[config.mk]
export PLATFORM = ihp-sg13g2
export DESIGN_NAME = lcd_text_console
export DESIGN_NICKNAME = d
export VERILOG_FILES = /design/src/rtl/lcd_text_console.sv
export SDC_FILE = /design/constraint.sdc
export NUM_CORES = 1
export LEC_CHECK = 0
export BUFFER_PORTS_ARGS = -buffer_cell sg13g2_buf_2
export CAP_MARGIN = 0
export CORE_AREA = 18 18 371 374
export CTS_CLUSTER_DIAMETER = 60
export DETAILED_ROUTE_END_ITERATION = 8
export DIE_AREA = 0 0 389 392
export GPL_TIMING_DRIVEN = 0
export SLEW_MARGIN = 20
export SYNTH_ARGS = -nofsm -noshare
export SYNTH_HDL_FRONTEND = slang
export SYNTH_SLANG_ARGS = --single-unit
[constraint.sdc]
create_clock -name clk -period 3.1 [get_ports clk]
set_clock_uncertainty 0.05 [all_clocks]
set_input_delay 0.62 -clock clk [delete_from_list [all_inputs] [get_ports clk]]
set_output_delay 0.62 -clock clk [all_outputs]
set_load 0.1 [all_outputs]
[src/rtl/lcd_text_console.sv]
// lcd_text_console
//   Character-cell text console: a 4-row x 16-column (64 x 8) text buffer
//   fed by a byte stream. Printable bytes are written at the cursor. A small
//   set of control bytes is interpreted: CR, LF, BS and FF. Any other
//   control byte is swallowed. Reaching the end of the screen either scrolls
//   the buffer up one row or wraps the cursor to address 0.
//
// Parameters
//   BLANK_CHAR  fill byte used by clear, scroll and backspace
//   SCROLL_EN   1: scroll up at the bottom of the screen; 0: wrap to address 0
//
// Ports
//   clk       system clock
//   rst_n     asynchronous active-low reset
//   in_valid  upstream byte valid
//   in_data   upstream character / control byte
//   in_ready  high when a byte can be accepted this cycle
//   rd_addr   display-side read address (row*16 + col)
//   rd_data   display-side read data, combinational from rd_addr
//   cursor    next write address
//   busy      clear or scroll sweep in progress

module lcd_text_console #(
    parameter logic [7:0]  BLANK_CHAR = 8'h20,
    parameter int unsigned SCROLL_EN  = 1
) (
    input  logic       clk,
    input  logic       rst_n,
    input  logic       in_valid,
    input  logic [7:0] in_data,
    output logic       in_ready,
    input  logic [5:0] rd_addr,
    output logic [7:0] rd_data,
    output logic [5:0] cursor,
    output logic       busy
);

    localparam logic [7:0] CH_BS = 8'h08;
    localparam logic [7:0] CH_LF = 8'h0A;
    localparam logic [7:0] CH_FF = 8'h0C;
    localparam logic [7:0] CH_CR = 8'h0D;

    typedef enum logic [1:0] {
        CLEAR        = 2'd0,
        IDLE         = 2'd1,
        SCROLL_COPY  = 2'd2,
        SCROLL_BLANK = 2'd3
    } state_t;

    state_t     state;
    logic [5:0] sweep;
    logic       armed;

    logic [7:0] mem [64];

    logic       wr_en;
    logic [5:0] wr_addr;
    logic [7:0] wr_data;

    logic [1:0] row;
    logic [3:0] col;
    logic       printable;
    logic       at_end;

    assign row       = cursor[5:4];
    assign col       = cursor[3:0];
    assign printable = (in_data[7:5] != 3'b000);
    assign at_end    = (cursor == 6'd63);

    assign in_ready = (state == IDLE);
    assign busy     = (state != IDLE);

    // Old cell contents stay visible until the write edge.
    assign rd_data = mem[rd_addr];

    // Single write port shared by the sweeps and the byte stream.
    always_comb begin
        wr_en   = 1'b0;
        wr_addr = '0;
        wr_data = BLANK_CHAR;
        case (state)
            CLEAR: begin
                if (armed) begin
                    wr_en   = 1'b1;
                    wr_addr = sweep;
                end
            end
            SCROLL_COPY: begin
                wr_en   = 1'b1;
                wr_addr = sweep;
                wr_data = mem[sweep + 6'd16];
            end
            SCROLL_BLANK: begin
                wr_en   = 1'b1;
                wr_addr = sweep;
            end
            IDLE: begin
                if (in_valid) begin
                    if (printable) begin
                        wr_en   = 1'b1;
                        wr_addr = cursor;
                        wr_data = in_data;
                    end else if (in_data == CH_BS && col != 4'd0) begin
                        wr_en   = 1'b1;
                        wr_addr = cursor - 6'd1;
                    end
                end
            end
        endcase
    end

    // Buffer has no reset; its contents are meaningless until CLEAR completes.
    always_ff @(posedge clk) begin
        if (wr_en) begin
            mem[wr_addr] <= wr_data;
        end
    end

    // armed spends the first edge after reset release idle, so the clear
    // sweep starts from a clean, synchronous point; afterwards it stays set.
    always_ff @(posedge clk or negedge rst_n) begin
        if (!rst_n) begin
            state  <= CLEAR;
            sweep  <= '0;
            cursor <= '0;
            armed  <= 1'b0;
        end else begin
            armed <= 1'b1;
            case (state)
                CLEAR: begin
                    if (armed) begin
                        if (sweep == 6'd63) begin
                            state  <= IDLE;
                            cursor <= '0;
                        end else begin
                            sweep <= sweep + 6'd1;
                        end
                    end
                end

                IDLE: begin
                    if (in_valid) begin
                        if (printable) begin
                            if (!at_end) begin
                                cursor <= cursor + 6'd1;
                            end else if (SCROLL_EN != 0) begin
                                state  <= SCROLL_COPY;
                                sweep  <= '0;
                                cursor <= 6'd48;
                            end else begin
                                cursor <= '0;
                            end
                        end else begin
                            case (in_data)
                                CH_CR: cursor <= {row, 4'd0};
                                CH_LF: begin
                                    if (row != 2'd3) begin
                                        cursor <= {row + 2'd1, 4'd0};
                                    end else if (SCROLL_EN != 0) begin
                                        state  <= SCROLL_COPY;
                                        sweep  <= '0;
                                        cursor <= 6'd48;
                                    end else begin
                                        cursor <= '0;
                                    end
                                end
                                CH_BS: begin
                                    if (col != 4'd0) begin
                                        cursor <= cursor - 6'd1;
                                    end
                                end
                                CH_FF: begin
                                    state  <= CLEAR;
                                    sweep  <= '0;
                                    cursor <= '0;
                                end
                                default: ;
                            endcase
                        end
                    end
                end

                SCROLL_COPY: begin
                    if (sweep == 6'd47) begin
                        state <= SCROLL_BLANK;
                        sweep <= 6'd48;
                    end else begin
                        sweep <= sweep + 6'd1;
                    end
                end

                SCROLL_BLANK: begin
                    // Sweep holds at 63 on exit rather than wrapping.
                    if (sweep == 6'd63) begin
                        state <= IDLE;
                    end else begin
                        sweep <= sweep + 6'd1;
                    end
                end
            endcase
        end
    end

endmodule

[ihp-sg13g2_excerpts/config.mk]
# Excerpt of ihp-sg13g2/config.mk
# The design's config.mk overrides what is set with ?=.
export DONT_USE_CELLS += \
sg13g2_lgcp_1 \
sg13g2_sighold \
sg13g2_slgcp_1 \
sg13g2_dfrbp_2
export CORE_MARGIN ?= 17.5
export PLACE_DENSITY ?= 0.65
export MIN_ROUTING_LAYER    ?= Metal2
export MAX_ROUTING_LAYER    ?= Metal5
[ihp-sg13g2_excerpts/tech.lef]
# Excerpt of ihp-sg13g2/lef/sg13g2_tech.lef
LAYER Metal2
  TYPE ROUTING ;
  DIRECTION VERTICAL ;
  PITCH 0.48 ;
  WIDTH 0.20 ;
END Metal2
LAYER Metal3
  TYPE ROUTING ;
  DIRECTION HORIZONTAL ;
  PITCH 0.42 ;
  WIDTH 0.20 ;
END Metal3
LAYER Metal4
  TYPE ROUTING ;
  DIRECTION VERTICAL ;
  PITCH 0.48 ;
  WIDTH 0.20 ;
END Metal4
LAYER Metal5
  TYPE ROUTING ;
  DIRECTION HORIZONTAL ;
  PITCH 0.42 ;
  WIDTH 0.20 ;
END Metal5
# Excerpt of ihp-sg13g2/lef/sg13g2_stdcell.lef
SITE CoreSite
  CLASS CORE ;
  SIZE 0.48 BY 3.78 ;
END CoreSite
[ihp-sg13g2_excerpts/setRC.tcl]
# Excerpt of ihp-sg13g2/setRC.tcl
# kohm/um and pF/um, for estimates until the routed wires are extracted.
set_layer_rc -layer Metal2 -resistance 2.53519E-03 -capacitance 1.69121E-04
set_layer_rc -layer Metal3 -resistance 1.54329E-03 -capacitance 1.82832E-04
set_layer_rc -layer Metal4 -resistance 6.31424E-04 -capacitance 1.66454E-04
set_layer_rc -layer Metal5 -resistance 6.84051E-04 -capacitance 8.57431E-05
set_wire_rc -signal -resistance 2.07259E-03 -capacitance 1.73072E-04
set_wire_rc -clock -resistance 2.48603E-03 -capacitance 1.44812E-04
[ihp-sg13g2_excerpts/cells.lib]
/* An excerpt, not the whole library; the values are those that the flow read. It holds, for a
   selection of cell families, the type with the most instances after synthesis of the first run. It
   also covers part of the worst setup path after synthesis of the first run. Some of that path's
   arcs have their delay table, in full. Further tables are examples, with their first few index
   points only. Other cells, attributes and tables are omitted. */
/* ihp-sg13g2/lib/sg13g2_stdcell_typ_1p20V_25C.lib */
library (sg13g2_stdcell_typ_1p20V_25C) {
  delay_model : table_lookup;
  capacitive_load_unit (1,pf);
  leakage_power_unit : "1pW";
  time_unit : "1ns";
  voltage_unit : "1V";
  nom_temperature : 25;
  nom_voltage : 1.2;
  operating_conditions (sg13g2_stdcell_typ_1p20V_25C) {
    process : 1;
    temperature : 25;
    voltage : 1.2;
  }
  power_lut_template (POWER_7x7ds1) {
    variable_1 : input_transition_time;
    variable_2 : total_output_net_capacitance;
  }
  lu_table_template (TIMING_DELAY_7x7ds1) {
    variable_1 : input_net_transition;
    variable_2 : total_output_net_capacitance;
  }
  power_lut_template (passive_POWER_7x1ds1) {
    variable_1 : input_transition_time;
  }
  cell (sg13g2_a21oi_1) {
    area : 9.072;
    pin (Y) {
      direction : "output";
      function : "!((A1*A2)+B1)";
      timing () {
        related_pin : "A2";
        timing_sense : negative_unate;
        timing_type : combinational;
        cell_rise (TIMING_DELAY_7x7ds1) {
          index_1 ("0.0186, 0.0966, 0.174, 0.3294, 0.6408, 1.263, 2.5074");
          index_2 ("0.001, 0.0234, 0.039, 0.0648, 0.108, 0.18, 0.3");
          values ( \
            "0.0549455, 0.186451, 0.276798, 0.42621, 0.675843, 1.09195, 1.7847", \
            "0.0831245, 0.219637, 0.310125, 0.459486, 0.709508, 1.12567, 1.81979", \
            "0.100136, 0.247476, 0.338835, 0.488364, 0.738427, 1.15533, 1.84734", \
            "0.12236, 0.296557, 0.393826, 0.546295, 0.796906, 1.21322, 1.90683", \
            "0.149599, 0.375366, 0.487611, 0.654506, 0.914106, 1.33362, 2.02739", \
            "0.180584, 0.486707, 0.627909, 0.826543, 1.11728, 1.56075, 2.26428", \
            "0.221985, 0.635455, 0.826465, 1.08257, 1.43728, 1.94731, 2.70578" \
          );
        }
      }
    }
    pin (A1) {
      direction : "input";
      capacitance : 0.00301392;
    }
    pin (A2) {
      direction : "input";
      capacitance : 0.00304949;
    }
    pin (B1) {
      direction : "input";
      capacitance : 0.00287829;
    }
  }
  cell (sg13g2_dfrbpq_1) {
    area : 48.9888;
    cell_leakage_power : 510.516;
    pin (Q) {
      direction : "output";
      function : "IQ";
    }
    pin (CLK) {
      direction : "input";
      capacitance : 0.00276968;
      internal_power () {
        rise_power (passive_POWER_7x1ds1) {
          index_1 ("0.0186, 0.0966, 0.174");
          values ( \
            "0.0110468, 0.0106605, 0.0106869" \
          );
        }
      }
    }
    pin (D) {
      direction : "input";
      capacitance : 0.00141962;
    }
    pin (RESET_B) {
      direction : "input";
      capacitance : 0.00508666;
    }
    ff (IQ,IQN) {
      clear : "RESET_B'";
      clocked_on : "CLK";
      next_state : "D";
    }
  }
  cell (sg13g2_mux2_1) {
    area : 18.144;
    cell_leakage_power : 246.339;
    pin (X) {
      direction : "output";
      function : "(!S*A0)+(S*A1)";
      internal_power () {
        related_pin : "S";
        rise_power (POWER_7x7ds1) {
          index_1 ("0.0186, 0.0966, 0.174");
          index_2 ("0.001, 0.0234");
          values ( \
            "0.00907677, 0.00945737", \
            "0.00898543, 0.00934673", \
            "0.00895423, 0.00924473" \
          );
        }
      }
    }
    pin (A0) {
      direction : "input";
      capacitance : 0.00278055;
    }
    pin (A1) {
      direction : "input";
      capacitance : 0.00288461;
    }
    pin (S) {
      direction : "input";
      capacitance : 0.00505031;
    }
  }
  cell (sg13g2_mux4_1) {
    area : 38.1024;
    pin (X) {
      direction : "output";
      function : "(A0*(!S0*!S1))+(A1*(S0*!S1))+(A2*(!S0*S1))+(A3*(S0*S1))";
      timing () {
        related_pin : "A2";
        timing_sense : positive_unate;
        timing_type : combinational;
        cell_rise (TIMING_DELAY_7x7ds1) {
          index_1 ("0.0186, 0.0966, 0.174, 0.3294, 0.6408, 1.263, 2.5074");
          index_2 ("0.001, 0.0234, 0.039, 0.0648, 0.108, 0.18, 0.3");
          values ( \
            "0.14247, 0.223085, 0.268214, 0.34065, 0.460595, 0.660482, 0.993435", \
            "0.176387, 0.257096, 0.302233, 0.37469, 0.494987, 0.694853, 1.02824", \
            "0.204682, 0.286403, 0.331643, 0.404145, 0.524551, 0.724454, 1.05874", \
            "0.24978, 0.334543, 0.379768, 0.452569, 0.572892, 0.772975, 1.10576", \
            "0.31958, 0.409472, 0.45534, 0.528425, 0.648849, 0.848941, 1.18167", \
            "0.419297, 0.519794, 0.567535, 0.641153, 0.761743, 0.961408, 1.29447", \
            "0.552939, 0.674155, 0.726165, 0.802324, 0.92407, 1.12453, 1.45701" \
          );
        }
      }
    }
    pin (A0) {
      direction : "input";
      capacitance : 0.0027824;
    }
    pin (A1) {
      direction : "input";
      capacitance : 0.00275974;
    }
    pin (A2) {
      direction : "input";
      capacitance : 0.00278105;
    }
    pin (A3) {
      direction : "input";
      capacitance : 0.00284281;
    }
    pin (S0) {
      direction : "input";
      capacitance : 0.00824878;
    }
    pin (S1) {
      direction : "input";
      capacitance : 0.00501805;
    }
  }
  cell (sg13g2_nand2_1) {
    area : 7.2576;
    cell_leakage_power : 81.2456;
    pin (Y) {
      direction : "output";
      function : "!(A*B)";
    }
    pin (A) {
      direction : "input";
      capacitance : 0.00288593;
    }
    pin (B) {
      direction : "input";
      capacitance : 0.00297812;
    }
  }
  cell (sg13g2_o21ai_1) {
    area : 9.072;
    cell_leakage_power : 126.64;
    pin (Y) {
      direction : "output";
      function : "!((A1+A2)*B1)";
      timing () {
        related_pin : "A2";
        timing_sense : negative_unate;
        timing_type : combinational;
        cell_fall (TIMING_DELAY_7x7ds1) {
          index_1 ("0.0186, 0.0966, 0.174, 0.3294, 0.6408, 1.263, 2.5074");
          index_2 ("0.001, 0.0234, 0.039, 0.0648, 0.108, 0.18, 0.3");
          values ( \
            "0.0393224, 0.133673, 0.19786, 0.304057, 0.481726, 0.777599, 1.27088", \
            "0.0625656, 0.168741, 0.233757, 0.340186, 0.518086, 0.81456, 1.30742", \
            "0.0752713, 0.197652, 0.26575, 0.373535, 0.551716, 0.848064, 1.34173", \
            "0.0903018, 0.244209, 0.320506, 0.435625, 0.617644, 0.914489, 1.40805", \
            "0.105905, 0.314431, 0.408094, 0.540585, 0.739224, 1.04678, 1.54334", \
            "0.119384, 0.412472, 0.536391, 0.703169, 0.938571, 1.28172, 1.80436", \
            "0.127418, 0.532428, 0.707497, 0.935265, 1.23622, 1.65535, 2.25106" \
          );
        }
      }
    }
    pin (A1) {
      direction : "input";
      capacitance : 0.00337155;
    }
    pin (A2) {
      direction : "input";
      capacitance : 0.0033406;
    }
    pin (B1) {
      direction : "input";
      capacitance : 0.00320963;
    }
  }
}
## The excerpt's cells in the synthesized netlist of the first run

Instances and area:

| library cell | count | area of all instances (um2) |
|---|---|---|
| dfrbpq_1 | 527 | 25817.1 |
| mux2_1 | 405 | 7348.3 |
| mux4_1 | 273 | 10402.0 |
| o21ai_1 | 149 | 1351.7 |
| nand2_1 | 139 | 1008.8 |
| a21oi_1 | 30 | 272.2 |
| other types (30) | 888 | 9378.8 |
| all cells | 2411 | 55578.9 |

## Cell delays on the worst setup path before layout of the first run

No wires, ideal clock.

- Path type: input-to-output
- Arrival at the input port: 0.6200 ns

Arc by arc:

| library cell | arc | edges | input slew (ns) | output load (pF) | cell delay (ns) |
|---|---|---|---|---|---|
| buf_1 | A -> X | rise -> rise | 0.0000 | 0.0080 | 0.0622 |
| buf_2 | A -> X | rise -> rise | 0.0420 | 0.0761 | 0.1788 |
| buf_2 | A -> X | rise -> rise | 0.1632 | 0.0983 | 0.2590 |
| mux4_1 | S0 -> X | rise -> rise | 0.2086 | 0.0028 | 0.2040 |
| mux4_1 | A2 -> X | rise -> rise | 0.0417 | 0.0035 | 0.1616 |
| o21ai_1 | A2 -> Y | rise -> fall | 0.0442 | 0.0030 | 0.0557 |
| a21oi_1 | A2 -> Y | fall -> rise | 0.0736 | 0.1000 | 0.6533 |

- Arrival: 2.1946 ns
- Data required time: 2.4300 ns
- Path slack: 0.2354 ns

==> results of run 1 <==
[cell usage in the layout (no fill, tap or decap), types with 2 or more instances in the layout]
| cell | instances |
|---|---|
| nor4_2 | 5 |
| nor2_2 | 11 |
| nand3b_1 | 6 |
| a21oi_2 | 6 |
| or3_1 | 4 |
| nand2_1 | 139 |
| a221oi_1 | 25 |
| nor4_1 | 7 |
| nand4_1 | 65 |
| dfrbpq_1 | 526 |
| or2_1 | 2 |
| tiehi | 513 |
| and3_1 | 2 |
| buf_16 | 123 |
| nor2_1 | 112 |
| inv_2 | 13 |
| buf_2 | 132 |
| mux2_1 | 405 |
| o21ai_1 | 149 |
| and2_1 | 20 |
| nand3_1 | 43 |
| and4_1 | 4 |
| nand2b_1 | 39 |
| inv_1 | 88 |
| buf_4 | 148 |
| buf_1 | 199 |
| a22oi_1 | 91 |
| buf_8 | 108 |
| nor2b_1 | 16 |
| mux4_1 | 273 |
| a21o_1 | 10 |
| inv_4 | 9 |
| nor3_1 | 19 |
| a21oi_1 | 27 |
[where the power goes]
group          internal (mW)  switching, mW
combinational           3.78           4.36
clock                   5.78           2.58
sequential              10.0          0.341
[worst reg2reg max path, stage delays in order, from the launching register on]
cell      delay (ps)
dfrbpq_1         160
buf_2            110
inv_1            170
buf_4            190
buf_2            220
buf_2            220
buf_2            270
nor3_1           110
nor4_2           230
a22oi_1          220
a22oi_1          130
buf_4            160
buf_4            200
buf_4            150
buf_1            210
mux2_1           160
[cells in the mapped netlist (all sizes together)]
library cell,count
nand2b,40
nand4,65
nor2b,17
a21o,11
nor2,123
nand3b,6
nor3,20
and2,20
mux2,405
nand2,139
tiehi,1
and3,2
or3,4
mux4,273
o21ai,149
dfrbpq,527
a21oi,33
buf,321
or2,2
and4,4
a221oi,25
nand3,43
a22oi,91
nor4,12
inv,78
[logic make-up after synthesis]
kind of cell | share of synthesized area, %
mux | 31.9
buf+inv | 8.14
other cells | 0.0131
simple gates | 7.78
compound gates | 5.68
flops | 46.5
[per-layer routing]
layer	up-vias	global-route usage, %	wire length [microns]
Metal1	11000	-	-
Metal2	12200	34.1	78700
Metal3	1773	24.5	81400
Metal4	151	2.93	20200
Metal5	-	0.496	2470
[state kept, by name (all words and copies together) (netlist names)]
signal / cells
sweep: 6
cursor: 6
state: 2
armed: 1
mem: 512
[cell type report]
class / instances / share of cell area, %
clock buffer: 126 / 8.13
timing repair buffer: 264 / 4.46
clock inverter: 32 / 0.353
buffer: 320 / 6.29
sequential: 527 / 37.7
tie: 513 / 5.44
inverter: 78 / 0.629
multi-input combinational: 1484 / 37.0
[worst paths after layout]
kind	slack (ps)	to	cells past startpoint	from
worst max register to register	4	mem[13][5]	15	sweep[3]
worst min register to register	250	mem[27][7]	2	mem[27][7]
worst min-delay path	250	mem[27][7]	2	mem[27][7]
max in group asynchronous	2040	cursor[5]	3	rst_n
min in group asynchronous	670	cursor[0]	2	rst_n
worst max-delay path	4	mem[13][5]	15	sweep[3]
[stage by stage]
stage / cells / TNS (ps)
2_1_floorplan: 2923 / 0
3_3_place_gp: 2944 / -4200
3_5_place_dp: 3186 / -777590
4_1_cts: 3344 / -13.3
5_1_grt: 3344 / -5.98
6_report: 3344 / 0
[timing repair]
action | 4_1_cts | 5_1_grt
setup buffers | 0 | 1
endpoints found under the hold margin | 0 | 0
cloned | 0 | 0
pin swaps | 6 | 10
endpoints found under the setup margin | 523 | 293
hold buffers | 0 | 0
gates resized for setup | 254 | 46
==> out/metrics.yaml, run 1 <==
outcome: "complete, but fails checks"
violations: "max-fanout violations"
tritoncts: "done"
grt_max_degree: 17
start_kind: "flip-flop"
drive_gt1_share_pct: 16.7
fin_hold_ws_ps: 246
syn_area_sq_um: 55600
post-route-util_pct: 55.2
clock_latency_ps: 360
synth_top_area_cell: "dfrbpq_1"
cts.sinks: 527
grt_usage_pct: 15.2
port_buffers: 21
n_fill_cell: 6293
fin_crit_ps: 3100
ys_seq_elements: 527
worstSetupPathType: "flip-flop to flip-flop"
crit_fanout: 8
die_area_sq_um: 152000
placed_cell_area_sq_um: 61200
setup_violations: 0
vias: 25100
synth.top_cell.area_share_pct: 46.5
drv_slew: 0
ios: 33
syn_avg_cell_area_sq_um: 23.1
area_growth_pct: 23.1
die_h_microns: 392
routedWlPerCell_microns: 54.6
multiInputGateArea_sq_um: 25300
grt_pass1_vias: 24100
fanout_violations: 1
hold_viol: 0
ys_top_cells_by_area: "dfrbpq_1 (46%), mux4_1 (19%), mux2_1 (13%)"
slowest_delay_ps: 270
tapCellCount: 0
power_leakage_nw: 4000
pre_cts_ws_ps: -1990
cts_root_buffer: "buf_16"
cts_max_level: 4
core_area_sq_um: 124000
drtPass1Iterations: 6
drtIter0Drc: 2826
grt_antenna_before_repair: 0
seq_area_frac_synth_pct: 46.5
powerDensity_nw_per_um2: 393
clk_pin_slew_worst_paths_ps: 20
avgViaCountPerCell: 7.50
cp.arrival_ps: 3270
gp_congestion: 0.568
diodes: 0
max_slew_margin_pct: 81.1
seq_area_sq_um: 25800
drcViolationCount: 0
hold_class: "flip-flop to flip-flop"
cp_cell_sequence: "buf_2 > inv_1 > buf_4 > buf_2 > buf_2 > buf_2 > nor3_1 > nor4_2 > a22oi_1 > a22oi_1 > buf_4 > buf_4 > buf_4 > buf_1 > mux2_1"
final_nets: 3303
clockBufferDepth: 3
period_share_pct: 99.9
ir_worst_vdd_uv: 9680
tightest_slew_ps: 474
grt_first_pass_wirelength_microns: 244000
final_area_sq_um: 68400
final_antenna_net_count: 0
num_rows: 93
die_w_microns: 389
required_ps: 3280
cpMaxStageDelayCell: "buf_2"
dp.final_hpwl_microns: 145000
critPathCaptureType: "flip-flop"
drv_cap: 0
drt_wl_total_microns: 183000
synth_warnings: 1
total_power_mw: 26.9
max_freq_ghz: 0.323
critPathBufInv: 10
initial_core_util_pct: 44.9
synth.distinct_cells: 36
synth_cells: 2411
numCtsBuffers: 98
setup_slack_ps: 4.13
cp_top_family: "buffers and inverters"
overflow: 0
Power figures use the tool's default switching activity.
==> inputs of run 2 (changes only) <==
--- a/constraint.sdc
+++ b/constraint.sdc
@@ -3,3 +3,3 @@
 set_input_delay 0.62 -clock clk [delete_from_list [all_inputs] [get_ports clk]]
 set_output_delay 0.62 -clock clk [all_outputs]
-set_load 0.1 [all_outputs]
+set_load 0.02 [all_outputs]
==> run 2 against run 1 <==
Compared with the run above:
- the flow still finishes with violations (max-fanout violations)
- clock power about the same
- flip-flop and latch count did not move
- total power is 0.29% lower
- register-to-register slack about the same
- core utilization shrank 0.13 points
- final cell count did not move
- fmax rose by 0.31%
- critical path depth is the same
- final area is 0.24% lower
- sequential share of layout area increased by 0.091 points
- die area is the same
- critical path type unchanged
- largest cell class unchanged
==> out/metrics.yaml, run 2 (synthesis gave the netlist of run 1 again) <==
outcome: "complete, but fails checks"
violations: "max-fanout violations"
die_w_microns: 389  # unchanged
hold_class: "flip-flop to flip-flop"
min_from: "mem[27][7]"
cp.arrival_ps: 3260  # about the same
dp_cells: 3186  # unchanged
dp.final_hpwl_microns: 145000  # unchanged
vias: 25000  # -0.19%
tapCellCount: 0  # unchanged
num_rows: 93  # unchanged
clk_pin_slew_worst_paths_ps: 20  # about the same
overflow: 0  # unchanged
fin_crit_ps: 3090  # -9.64 ps
cp-startpoint: "sweep[3]"
grt_usage_pct: 15.2  # unchanged
drcViolationCount: 0  # unchanged
largest_reg_flops: 512  # unchanged
period_share_pct: 99.6  # -0.31 points
metal2_usage_pct: 34.1  # +0.063 points
setup_violations: 0  # unchanged
die_h_microns: 392  # unchanged
drv_cap: 0  # unchanged
final_antenna_net_count: 0  # unchanged
power_leakage_nw: 4010  # about the same
drt_wl_total_microns: 183000  # -0.13%
diodes: 0  # unchanged
cts_root_buffer: "buf_16"
crit_fanout: 8  # unchanged
tightest_slew_ps: 461  # -12.6 ps
drtIter0Drc: 2903  # +2.7%
initial_core_util_pct: 44.9  # unchanged
final_nets: 3303  # unchanged
final_area_sq_um: 68200  # -0.24%
setup_tns_ps: 0  # unchanged
clock_latency_ps: 360  # about the same
hold_viol: 0  # unchanged
cp_cell_sequence: "buf_2 > inv_1 > buf_4 > buf_2 > buf_2 > buf_2 > nor3_1 > nor4_2 > a22oi_1 > a22oi_1 > buf_4 > buf_4 > buf_4 > buf_1 > mux2_1"
powerDensity_nw_per_um2: 392  # about the same
drv_slew: 0  # unchanged
clockBufferDepth: 3  # unchanged
cp_top_family: "buffers and inverters"
die_area_sq_um: 152000  # unchanged
max_slew_margin_pct: 81.6  # +0.50 points
core_area_sq_um: 124000  # unchanged
tritoncts: "done"
numCtsBuffers: 98  # unchanged
routedWlPerCell_microns: 54.6  # -0.13%
area_growth_pct: 22.8
max_freq_ghz: 0.324  # +0.31%
n_fill_cell: 6309  # +0.25%
placed_cell_area_sq_um: 61200  # unchanged
start_kind: "flip-flop"
layout_commonest_cell: "dfrbpq_1"
setup_slack_ps: 13.8  # +9.64 ps
required_ps: 3280  # about the same
worstSetupPathType: "flip-flop to flip-flop"
drive_gt1_share_pct: 16.7  # -0.060 points
reg2reg_from: "sweep[3]"
grt_first_pass_wirelength_microns: 244000  # about the same
cts_max_level: 4  # unchanged
fanout_violations: 1  # unchanged
grt_antenna_before_repair: 1  # +1
fin_cells: 3344  # unchanged
port_buffers: 21  # unchanged
ios: 33  # unchanged
pre_cts_ws_ps: -1990  # unchanged
grt_max_degree: 17  # unchanged
cts.sinks: 527  # unchanged
avgViaCountPerCell: 7.49  # -0.19%
cpMaxStageDelayCell: "buf_2"
globalRoutemetal4Util_pct: 2.94  # +0.0055 points
drtPass1Iterations: 5  # -1
regMostFlops: "mem"
critPathCaptureType: "flip-flop"
gp_congestion: 0.568  # unchanged
slowest_delay_ps: 270  # about the same
grt_use_metal3_pct: 24.5  # about the same
critPathBufInv: 10  # unchanged
largestRegisters: "mem: 512 flops, cursor: 6 flops, sweep: 6 flops"
grt.busiest_layer: "Metal2"
grt_pass1_vias: 24100  # -0.071%
final_cell_mix: "dfrbpq_1 (526), tiehi (513), mux2_1 (405), mux4_1 (273), buf_1 (200)"
ir_worst_vdd_uv: 9670  # about the same
run 2: cell types whose count changed in the layout (fill, tap and decap cells not counted):
cell     previous run  this run
a21oi_2             6         5
a21oi_1            27        28
buf_2             132       145
buf_1             199       200
buf_4             148       143
buf_8             108        99
run 2: stage by stage:
step / power [mW] / hold WS (ps) / utilization, %
4_1_cts: 26.4 / 246 / 54.9
5_1_grt: 27.2 / 259 / 55.1
3_3_place_gp: 17.2 / 231 / 48.0
3_5_place_dp: 17.9 / 241 / 49.4
2_1_floorplan: 15.0 / 220 / -
6_report: 26.8 / 248 / 55.1
run 2: what timing repair did:
item,4_1_cts,5_1_grt
endpoints found under the setup margin,523,294
hold buffers,0,0
pin swaps,6,10
resized for setup,237,38
setup buffers,0,1
run 2: layout make-up:
type / instances / area (sq um) / share of cell area, %
inverters: 78 / 430 / 0.630
clock buffers: 126 / 5560 / 8.15
flip-flops and latches: 527 / 25800 / 37.8
tie cells: 513 / 3720 / 5.46
plain buffers: 320 / 4260 / 6.25
clock inverters: 32 / 241 / 0.354
multi-input cells: 1484 / 25300 / 37.0
repair buffers: 264 / 2930 / 4.29
run 2: routing by layer:
layer | share of wire [%] | wire length [microns]
Metal2 | 44 | 79600
Metal5 | 1.4 | 2620
Metal3 | 44 | 80800
Metal4 | 11 | 19400
run 2: power by group:
part,internal [mW],switching (mW)
Clock,5.78,2.59
Sequential,10.0,0.343
Combinational,3.77,4.28
Total,19.6,7.22
run 2: path summary, 6_finish.rpt:
path | end | slack, ps | depth (start not counted)
setup reg to reg | mem[13][5] | 10 | 15
setup / recovery | mem[13][5] | 10 | 15
max in group asynchronous | cursor[5] | 2040 | 3
hold / removal | mem[27][7] | 250 | 2
min in group asynchronous | cursor[0] | 670 | 2
hold reg to reg | mem[27][7] | 250 | 2
run 2: worst register-to-register path: cells and delay by family, from the launching register on:
family	cells	stage delay, ps
flops	1	160
buf+inv	10	1890
simple gates	2	330
compound gates	2	360
mux	1	160
==> inputs of run 3 (changes only) <==
Settings changed: SLEW_MARGIN 20 to 10.
Clock period 3.1 ns to 2.7 ns, I/O delays scaled along.
==> run 3 against run 2 <==
Compared with the run above:
- the run still ends with max-fanout violations unresolved
- sequential share of layout area fell by 1.4 points
- first-iteration DRC count fell by 8.5%
- core utilization up 2.1 points
- critical path depth increased by 1
- worst setup slack worse by 12 ps
- flip-flop and latch count did not move
- sequential power is 14% higher
- clock power rose by 15%
- wire length rose by 1.2%
- critical endpoint is now mem[19][4]
- largest power group unchanged
- highest routed layer unchanged
==> out/metrics.yaml, run 3 (synthesis gave the netlist of run 1 again) <==
cp_top_family: "buffers and inverters"
grt_pass1_vias: 24100  # +0.20%
numCtsBuffers: 98  # unchanged
grt_antenna_before_repair: 0  # -1
start_kind: "primary input"
max_freq_ghz: 0.371
gp_congestion: 0.568  # unchanged
crit_fanout: 8  # unchanged
layout_commonest_cell: "dfrbpq_1"
num_rows: 93  # unchanged
wl_metal3_microns: 81800  # +1.2%
area_growth_pct: 27.4
cpMaxStageDelayCell: "buf_1"
fin_crit_ps: 2700
total_power_mw: 31.6  # +18%
cts_max_level: 4  # unchanged
die_w_microns: 389  # unchanged
hold_viol: 0  # unchanged
avgViaCountPerCell: 7.43  # -0.78%
drtIter0Drc: 2655  # -8.5%
worstSetupPathType: "primary input to flip-flop"
drv_cap: 0  # unchanged
critPathCaptureType: "flip-flop"
cts_root_buffer: "buf_16"
critPathBufInv: 10  # unchanged
powerDensity_nw_per_um2: 447  # +14%
p_seq_share_pct: 37.6  # -1.1 points
tapCellCount: 0  # unchanged
vias: 25300  # +0.88%
period_share_pct: 100
power.share.combinational_pct: 31.9  # +1.9 points
largestRegisters: "mem: 512 flops, cursor: 6 flops, sweep: 6 flops"
core_area_sq_um: 124000  # unchanged
grt_max_degree: 17  # unchanged
pwr-share-clk_pct: 30.5  # -0.8 points
drcViolationCount: 0  # unchanged
final_antenna_net_count: 0  # unchanged
routedWlPerCell_microns: 54.3  # -0.43%
grt_first_pass_wirelength_microns: 245000  # +0.53%
power.switching_mw: 8.48  # +17%
switching_share_pct: 26.8  # -0.13 points
violations: "max-fanout violations"
power_leakage_nw: 3930  # -1.8%
tightest_slew_ps: 441  # -20.4 ps
drv_slew: 0  # unchanged
slowest_delay_ps: 240  # -30 ps
port_buffers: 21  # unchanged
overflow: 0  # unchanged
clock_latency_ps: 350  # about the same
hold_class: "flip-flop to flip-flop"
drtPass1Iterations: 5  # unchanged
cp.arrival_ps: 2880  # -380 ps
routed-wl-metal4_microns: 20600  # +5.9%
globalRoutemetal4Util_pct: 2.96  # +0.019 points
required_ps: 2880  # -400 ps
cts.sinks: 527  # unchanged
ir_worst_vdd_uv: 11100  # +15%
setup_tns_ps: 0  # unchanged
grt_use_metal3_pct: 24.5  # +0.063 points
grt_usage_pct: 15.3  # +0.082 points
max_slew_margin_pct: 82.4  # +0.81 points
clockBufferDepth: 3  # unchanged
grt.busiest_layer: "Metal2"
initial_core_util_pct: 44.9  # unchanged
dp.final_hpwl_microns: 145000  # unchanged
diodes: 0  # unchanged
outcome: "complete, but fails checks"
die_area_sq_um: 152000  # unchanged
setup_violations: 0  # unchanged
fanout_violations: 1  # unchanged
wl_metal2_microns: 79900  # +0.33%
cp_cell_sequence: "buf_8 > or3_1 > buf_8 > buf_1 > nor4_2 > buf_8 > a21o_1 > a21o_1 > buf_4 > buf_8 > buf_1 > nand4_1 > buf_2 > buf_8 > buf_1 > mux2_1"
largest_reg_flops: 512  # unchanged
tritoncts: "done"
final_nets: 3359  # +1.7%
hold_buffers: 0  # unchanged
regMostFlops: "mem"
ios: 33  # unchanged
power.internal_mw: 23.1  # +18%
metal2_usage_pct: 34.5  # +0.36 points
drive_gt1_share_pct: 18.4  # +1.8 points
drt_wl_total_microns: 185000  # +1.2%
clk_pin_slew_worst_paths_ps: 20  # about the same
final_cell_mix: "dfrbpq_1 (525), tiehi (513), mux2_1 (405), mux4_1 (273), buf_1 (192)"
die_h_microns: 392  # unchanged
crit_top_cell: "buf_8"
==> run 3: metal layers <==
metal | up-vias | share of wire (%)
Metal1 | 11100 | -
Metal2 | 12200 | 43
Metal3 | 1751 | 44
Metal4 | 166 | 11
Metal5 | - | 1.4
==> run 3: repair_timing <==
action | CTS | global route
setup buffers | 17 | 41
pin swaps | 15 | 26
endpoints found under the setup margin | 524 | 424
cloned | 0 | 0
resized for setup | 427 | 91
==> run 3: power by group through the flow <==
stage | logic, mW | clock network, mW | registers, mW
2_1_floorplan | 5.39 | 0 | 11.8
3_3_place_gp | 7.84 | 0 | 11.9
3_5_place_dp | 8.63 | 0 | 11.9
4_1_cts | 9.44 | 9.56 | 11.9
5_1_grt | 10.3 | 9.88 | 11.9
6_report | 10.1 | 9.64 | 11.9
==> run 3: tightest hold or removal path, cell delays in order, from the launching register on <==
cell and delay (ps):
dfrbpq_1 180, nand2_1 40, o21ai_1 40
==> run 3: path summary, 6_finish.rpt <==
check | start | endpoint | slack (ps) | cells past startpoint
max reg2reg | sweep[5] | mem[48][2] | 20 | 15
min reg2reg | mem[27][7] | mem[27][7] | 240 | 2
min in group asynchronous | rst_n | sweep[5] | 600 | 2
max | in_data[7] | mem[19][4] | 1 | 16
min | mem[27][7] | mem[27][7] | 240 | 2
max in group asynchronous | rst_n | cursor[5] | 1720 | 3
==> run 3: layout make-up <==
type / instances / area [sq um]
buffer: 319 / 5220
inverter: 78 / 432
clock inverter: 32 / 241
timing repair buffer: 321 / 4500
multi-input combinational: 1484 / 25300
tie: 513 / 3720
fill: 6085 / 53100
clock buffer: 126 / 5560
sequential: 527 / 25800
==> run 3: through the flow <==
step	setup WS (ps)	std cells	util (%)	hold WS [ps]	cell area, sq um
floorplan	196	2923	-	220	59300
global placement	-775	2944	48.0	231	59500
detailed placement	-2390	3186	49.4	241	61200
CTS	2.45	3359	56.3	246	69700
global route	-31.3	3400	57.2	259	70800
finish	1.35	3400	57.2	244	70800
